==> config.mk <==
export PLATFORM = ihp-sg13g2
export DESIGN_NAME = reg_file_sb
export DESIGN_NICKNAME = d
export VERILOG_FILES = /design/src/rtl/reg_file_sb.sv
export SDC_FILE = /design/constraint.sdc
export NUM_CORES = 2
export LEC_CHECK = 0
export BUFFER_PORTS_ARGS = -buffer_cell sg13g2_buf_4
export CAP_MARGIN = 20
export CORE_MARGIN = 20
export CORE_UTILIZATION = 45
export CTS_BUF_LIST = sg13g2_buf_16
export DETAILED_ROUTE_END_ITERATION = 12
export PLACE_DENSITY = 0.65
export RECOVER_POWER = 25
export SKIP_CTS_REPAIR_TIMING = 1
export SLEW_MARGIN = 30
export SYNTH_ARGS = -nofsm -noshare
export SYNTH_HDL_FRONTEND = slang
export SYNTH_SLANG_ARGS = --single-unit
==> constraint.sdc <==
create_clock -name clk -period 3.51 [get_ports clk]
set_input_delay 0.702 -clock clk [delete_from_list [all_inputs] [get_ports clk]]
set_output_delay 0.702 -clock clk [all_outputs]
set_load 0.02 [all_outputs]
==> src/rtl/reg_file_sb.sv <==
// reg_file_sb: 32 x 32-bit register file with same-cycle write-back bypass
// and a per-register 2-bit scoreboard of outstanding producers.
// Register 0 is hard-wired to zero and never has a pending producer.
// Reset is synchronous and active-high; it clears storage, counts and the
// sticky overflow flag, and inputs presented in a reset cycle are ignored.

module reg_file_sb (
    input  logic        clk,
    input  logic        reset,
    // write-back port from the MEM/WB stage
    input  logic        wb_regwrite,
    input  logic [4:0]  wb_rd,
    input  logic [31:0] wb_rd_data,
    // decode-stage read ports
    input  logic [4:0]  id_rs,
    input  logic [4:0]  id_rt,
    // issue port: instruction leaving decode with a register destination
    input  logic        issue_valid,
    input  logic [4:0]  issue_rd,
    // read data and hazard status
    output logic [31:0] rs_data,
    output logic [31:0] rt_data,
    output logic        rs_busy,
    output logic        rt_busy,
    output logic [5:0]  pending_cnt,
    output logic        sb_ovf,
    // debug read port, raw stored value with no bypass
    input  logic [4:0]  dbg_addr,
    output logic [31:0] dbg_data
);

    localparam int unsigned NUM_REGS = 32;
    localparam logic [1:0]  CNT_MAX  = 2'd3;

    typedef logic [31:0] word_t;
    typedef logic [1:0]  cnt_t;

    // ------------------------------------------------------------------
    // Qualified write-back and issue strobes (register 0 never counts)
    // ------------------------------------------------------------------
    logic wb_en;
    logic issue_en;

    assign wb_en    = wb_regwrite && (wb_rd != 5'd0);
    assign issue_en = issue_valid && (issue_rd != 5'd0);

    // ------------------------------------------------------------------
    // Register storage
    // ------------------------------------------------------------------
    word_t regs [NUM_REGS];

    // Store write-back data; reset clears every entry.
    // NOTE: the array is built from resettable flops rather than a RAM
    // macro because a reset must clear all 31 registers in one edge; a
    // RAM could only be cleared by a multi-cycle sweep.
    always_ff @(posedge clk) begin
        if (reset) begin
            for (int i = 0; i < NUM_REGS; i++) begin
                // NOTE: sequential state always takes <=, so every reader
                // in this edge sees the pre-edge value regardless of the
                // order in which the always blocks are evaluated.
                regs[i] <= '0;
            end
        end else if (wb_en) begin
            regs[wb_rd] <= wb_rd_data;
        end
    end

    // Stored value of a register; entry 0 is forced to zero on every port.
    function automatic word_t stored_word(input logic [4:0] addr,
                                          input word_t     raw);
        return (addr == 5'd0) ? '0 : raw;
    endfunction

    // Value seen by decode: the in-flight write-back wins over storage.
    function automatic word_t read_word(input logic [4:0] addr,
                                        input word_t     raw,
                                        input logic      wen,
                                        input logic [4:0] waddr,
                                        input word_t     wdata);
        if (wen && (waddr == addr)) begin
            return wdata;
        end
        return stored_word(addr, raw);
    endfunction

    assign rs_data  = read_word(id_rs, regs[id_rs], wb_en, wb_rd, wb_rd_data);
    assign rt_data  = read_word(id_rt, regs[id_rt], wb_en, wb_rd, wb_rd_data);
    assign dbg_data = stored_word(dbg_addr, regs[dbg_addr]);

    // ------------------------------------------------------------------
    // Scoreboard: one 2-bit outstanding-producer count per register.
    // Counts live in a packed vector, two bits per register, so they can
    // be selected by a 5-bit address; slot 0 is a constant zero.
    // ------------------------------------------------------------------
    logic [2*NUM_REGS-1:0] cnt_flat;
    logic [NUM_REGS-1:0]   sat_hit;

    assign cnt_flat[1:0] = 2'b00;
    assign sat_hit[0]    = 1'b0;

    for (genvar r = 1; r < NUM_REGS; r++) begin : g_cnt
        cnt_t cnt_q;
        cnt_t cnt_d;
        logic dec_hit;
        logic inc_hit;

        // A write-back only retires a producer when one is outstanding.
        assign dec_hit = wb_en && (wb_rd == 5'(r)) && (cnt_q != 2'd0);
        assign inc_hit = issue_en && (issue_rd == 5'(r));

        // Next count: matched issue and retire cancel; saturate at 3.
        always_comb begin
            // NOTE: default first, so every path assigns cnt_d and no
            // latch is inferred.
            cnt_d = cnt_q;
            if (inc_hit && dec_hit) begin
                cnt_d = cnt_q;
            end else if (dec_hit) begin
                cnt_d = cnt_q - 2'd1;
            end else if (inc_hit && (cnt_q != CNT_MAX)) begin
                cnt_d = cnt_q + 2'd1;
            end
        end

        // An issue to a saturated register with no same-cycle retire.
        assign sat_hit[r] = inc_hit && !dec_hit && (cnt_q == CNT_MAX);

        // Count register; reset discards every in-flight producer.
        always_ff @(posedge clk) begin
            if (reset) begin
                cnt_q <= 2'd0;
            end else begin
                cnt_q <= cnt_d;
            end
        end

        assign cnt_flat[2*r +: 2] = cnt_q;
    end

    // Sticky overflow: set by any saturated issue, cleared only by reset.
    always_ff @(posedge clk) begin
        if (reset) begin
            sb_ovf <= 1'b0;
        end else if (|sat_hit) begin
            sb_ovf <= 1'b1;
        end
    end

    // ------------------------------------------------------------------
    // Busy: a source is busy while it has a producer, unless the only
    // remaining producer is writing back this very cycle (its value then
    // arrives through the bypass). A same-cycle issue is not visible yet.
    // ------------------------------------------------------------------
    cnt_t rs_cnt;
    cnt_t rt_cnt;

    assign rs_cnt = cnt_flat[{id_rs, 1'b0} +: 2];
    assign rt_cnt = cnt_flat[{id_rt, 1'b0} +: 2];

    function automatic logic busy_of(input logic [4:0] addr,
                                     input cnt_t       cnt,
                                     input logic       wen,
                                     input logic [4:0] waddr);
        logic last_retiring;
        last_retiring = wen && (waddr == addr) && (cnt == 2'd1);
        return (cnt != 2'd0) && !last_retiring;
    endfunction

    assign rs_busy = busy_of(id_rs, rs_cnt, wb_regwrite, wb_rd);
    assign rt_busy = busy_of(id_rt, rt_cnt, wb_regwrite, wb_rd);

    // Number of registers with at least one outstanding producer.
    always_comb begin
        pending_cnt = 6'd0;
        for (int r = 1; r < NUM_REGS; r++) begin
            pending_cnt = pending_cnt + 6'(|cnt_flat[2*r +: 2]);
        end
    end

endmodule

==> results_dict.tcl <==
set metrics [dict create \
    r2r.worst_path.cells 5 \
    post-dp-hpwl_um 353000 \
    slew_viols_final 0 \
    areaGrowthSynthToFinish_pct 10.8 \
    post-route-worst-setup-slack_ns -0.146 \
    numCtsBuffers 181 \
    critPathTopFamily "XOR/XNOR gates" \
    cp_slowest_cell "sg13g2_dfrbpq_2" \
    cts_tree "built" \
    drv.max_cap_violation_count 0 \
    sequential_element_share_of_the_synthesized_area 0.373 \
    worstPathArrival_ns 2.95 \
    ant_nets 0 \
    rsz0062_at_grt "true" \
    htree_levels 5 \
    synth_cell_types 36 \
    insertion_delay_ns 0.44 \
    use_metal4 0.0192 \
    pin_count 166 \
    critical_path.max_fanout 8 \
    syn-cell-area_mm2 0.139 \
    relSlewSlack 0.524 \
    synth.yosys.warnings 1 \
    rr_startpoint "g_cnt[13].cnt_q[0]" \
    crit_path_start_kind "flop" \
    die_w_um 595 \
    seqPwrFrac 0.525 \
    worstHoldEndpoint "regs[18][1]" \
    layout.nets 9672 \
    number_of_antenna_violations_at_the_first_check_in_global_routing 7 \
    layout_common_cells "sg13g2_nand2_1 (2177), sg13g2_a21oi_1 (1180), sg13g2_tiehi (1055)" \
    vias 71200 \
    global_route.overflow_total 0 \
    power.switching_fraction 0.187 \
    groute.layer.metal2.usage 0.353 \
    static_leak_nw 10300 \
    timing.reg2reg.setup_slack_ns 2.29 \
    floorplan.initialDensity 0.453 \
    fp-row-count 146 \
    use_metal3 0.257 \
    failed_checks "max-fanout violations, negative setup slack" \
    cellInternalPower_mw 25.5 \
    final_cell_count_no_fill 9619 \
    worst_hold_path_type "reg -> reg" \
    outcome "finished with violations" \
    final-setup-viol-count 5 \
    final_util 0.502 \
    number_of_global_route_vias_before_repair 65500 \
    reg2reg_to "sb_ovf" \
    fp.coreArea_mm2 0.306 \
    worst-path-buf-inv 3 \
    dr.first_iter.drc_count 7436 \
    clkPwrFrac 0.377 \
    grt.total_usage 0.156 \
    worstSetupPathType "reg -> out" \
    max_fanout_violation_count 2 \
    gpl.final_weighted_congestion 0.579 \
    die_y_um 595 \
    min_from "regs[18][1]" \
    grt_start_max_net_pins 17 \
    clk_pin_slew_worst_paths_ns 0.02 \
    cts_root_buffer "sg13g2_buf_16" \
    ir_worst_vdd_uv 12000 \
    post-place-cells 9377 \
    syn-instance-count 8829 \
    worstPathRequired_ns 2.81 \
    hold-path-cell-count 2 \
    grt_busiest_layer "Metal2" \
    drt_pass1_iterations 5 \
    ctsLongestPathBuffers 4 \
    final.setup_skew_ns 0.0102 \
    critPathMostFrequentCell "sg13g2_xnor2_1" \
    syn_avg_cell_area_um2 15.7 \
    wl_per_cell_um 46.1 \
    worst_pin_slew_ns 1.19 \
    mostFrequentLayoutCell "sg13g2_nand2_1" \
    switchingPower_mw 5.87 \
    crit_chain "nor2_2, xor2_1, xnor2_1, xnor2_1, xor2_1, a21oi_1, nor2_2, xnor2_1, xnor2_1, buf_2, buf_1, mux2_1, a221oi_1, nand3_1, a21oi_2, xnor2_1, buf_4" \
    worst_setup_ep_type "output pin" \
    cts.sink_count 1055 \
    die-area_mm2 0.354 \
    period_minus_slack_ns 3.66 \
    power.density_cell_area_mw_per_mm2 204 \
    tapCellCount 0 \
    drive_gt1_frac 0.0772 \
    maximum_clock_frequency_mhz 273 \
    critical_path.max_stage_delay_ns 0.22 \
    power.combinational.fraction 0.098 \
    hold_viol_final 0 \
    min_period_over_period 1.04 \
    port_buffers 164 \
    finalWirelength_um 444000 \
    drt_drc_violations_left 0 \
    grt_first_pass_wirelength_um 608000 \
    vias_per_cell 7.40 \
    ys_seq_elements 1055 \
]
==> logic make-up after synthesis <==
kind of cell,Yosys count,share of synthesized area
AO/OA/AOI/OAI,1829,0.127
XOR/XNOR,65,0.00681
buffers and inverters,2134,0.115
flip-flops,1055,0.373
multiplexers,937,0.224
other,2,0.000105
AND/OR/NAND/NOR,2807,0.154
==> power by group through the flow <==
| stage | logic [mW] | registers (mW) | clock network [mW] |
|---|---|---|---|
| after global placement | 2.98 | 16.6 | 0 |
| after CTS | 3.01 | 16.5 | 11.7 |
| after detailed placement | 3.00 | 16.6 | 0 |
| after global routing | 3.21 | 16.5 | 12.2 |
| after floorplan | 1.99 | 16.5 | 0 |
| final | 3.08 | 16.5 | 11.8 |
==> flip-flops by register name (all words and copies together) (netlist names) <==
| register | count |
|---|---|
| sb_ovf | 1 |
| regs | 992 |
| g_cnt.cnt_q | 62 |
==> cell usage after synthesis, drive strengths merged <==
master  instances  share of area
nand4          14         0.0011
nand2b        112         0.0073
xnor2          48         0.0050
nor2b          58         0.0038
nand3          59         0.0039
and3            2        0.00018
nor2          222          0.012
and2           39         0.0026
o21ai         331          0.022
mux2          234          0.031
a22oi         172          0.013
tiehi           1       0.000052
nand2        2181           0.11
buf          2011           0.11
a221oi        124          0.013
or3             1       0.000092
tielo           1       0.000052
or2            41         0.0027
dfrbpq       1055           0.37
or4             1        0.00010
a21o           18         0.0017
nand3b          2        0.00018
a21oi        1184          0.078
inv           123         0.0048
xor2           17         0.0018
nor4           48         0.0038
nor3           27         0.0018
mux4          703           0.19
==> metal layers <==
| metal | vias up | wire length, µm |
|---|---|---|
| Metal1 | 31700 | - |
| Metal2 | 34400 | 193000 |
| Metal3 | 4852 | 203000 |
| Metal4 | 242 | 44200 |
| Metal5 | - | 4560 |
==> stage by stage <==
step	power [mW]	setup TNS, ns	instance area (µm²)	hold slack [ns]	setup slack [ns]
2_1_floorplan	18.5	0	146000	0.351	0.400
3_3_place_gp	19.6	-0.128	145000	0.309	-0.128
3_5_place_dp	19.6	-0.138	145000	0.316	-0.127
4_1_cts	31.2	-1.20	153000	0.324	-0.405
5_1_grt	31.8	-1.48	154000	0.340	-0.415
6_report	31.4	-0.386	154000	0.325	-0.146
==> worst reg2reg max path: stages (launching register included) <==
cell and delay [ns]:
sg13g2_dfrbpq_1 0.19, sg13g2_buf_1 0.17, sg13g2_nand3_1 0.14, sg13g2_nand4_1 0.23, sg13g2_nor4_1 0.27, sg13g2_a21oi_1 0.10
==> worst max path at each step <==
stage,slack (ns),depth (start not counted),startpoint,end
6_report,-0.15,17,g_cnt[5].cnt_q[1],pending_cnt[3]
3_3_place_gp,-0.13,12,wb_rd[3],rt_data[3]
2_1_floorplan,0.40,8,id_rt[0],rt_data[15]
4_1_cts,-0.41,15,g_cnt[25].cnt_q[1],pending_cnt[3]
5_1_grt,-0.42,17,g_cnt[5].cnt_q[1],pending_cnt[3]
3_5_place_dp,-0.13,12,id_rt[1],rt_data[3]
==> layout make-up <==
class                   count  area (µm²)
fillers                 17100      152000
multi-input cells        5638       71000
flip-flops and latches   1055       51700
repair buffers           1556       14100
clock buffers             185        8390
tie cells                1056        7660
inverters                 123         671
diodes                      5        27.2
clock inverters             1        5.44
No activity file was read; power rests on OpenSTA's default activity.
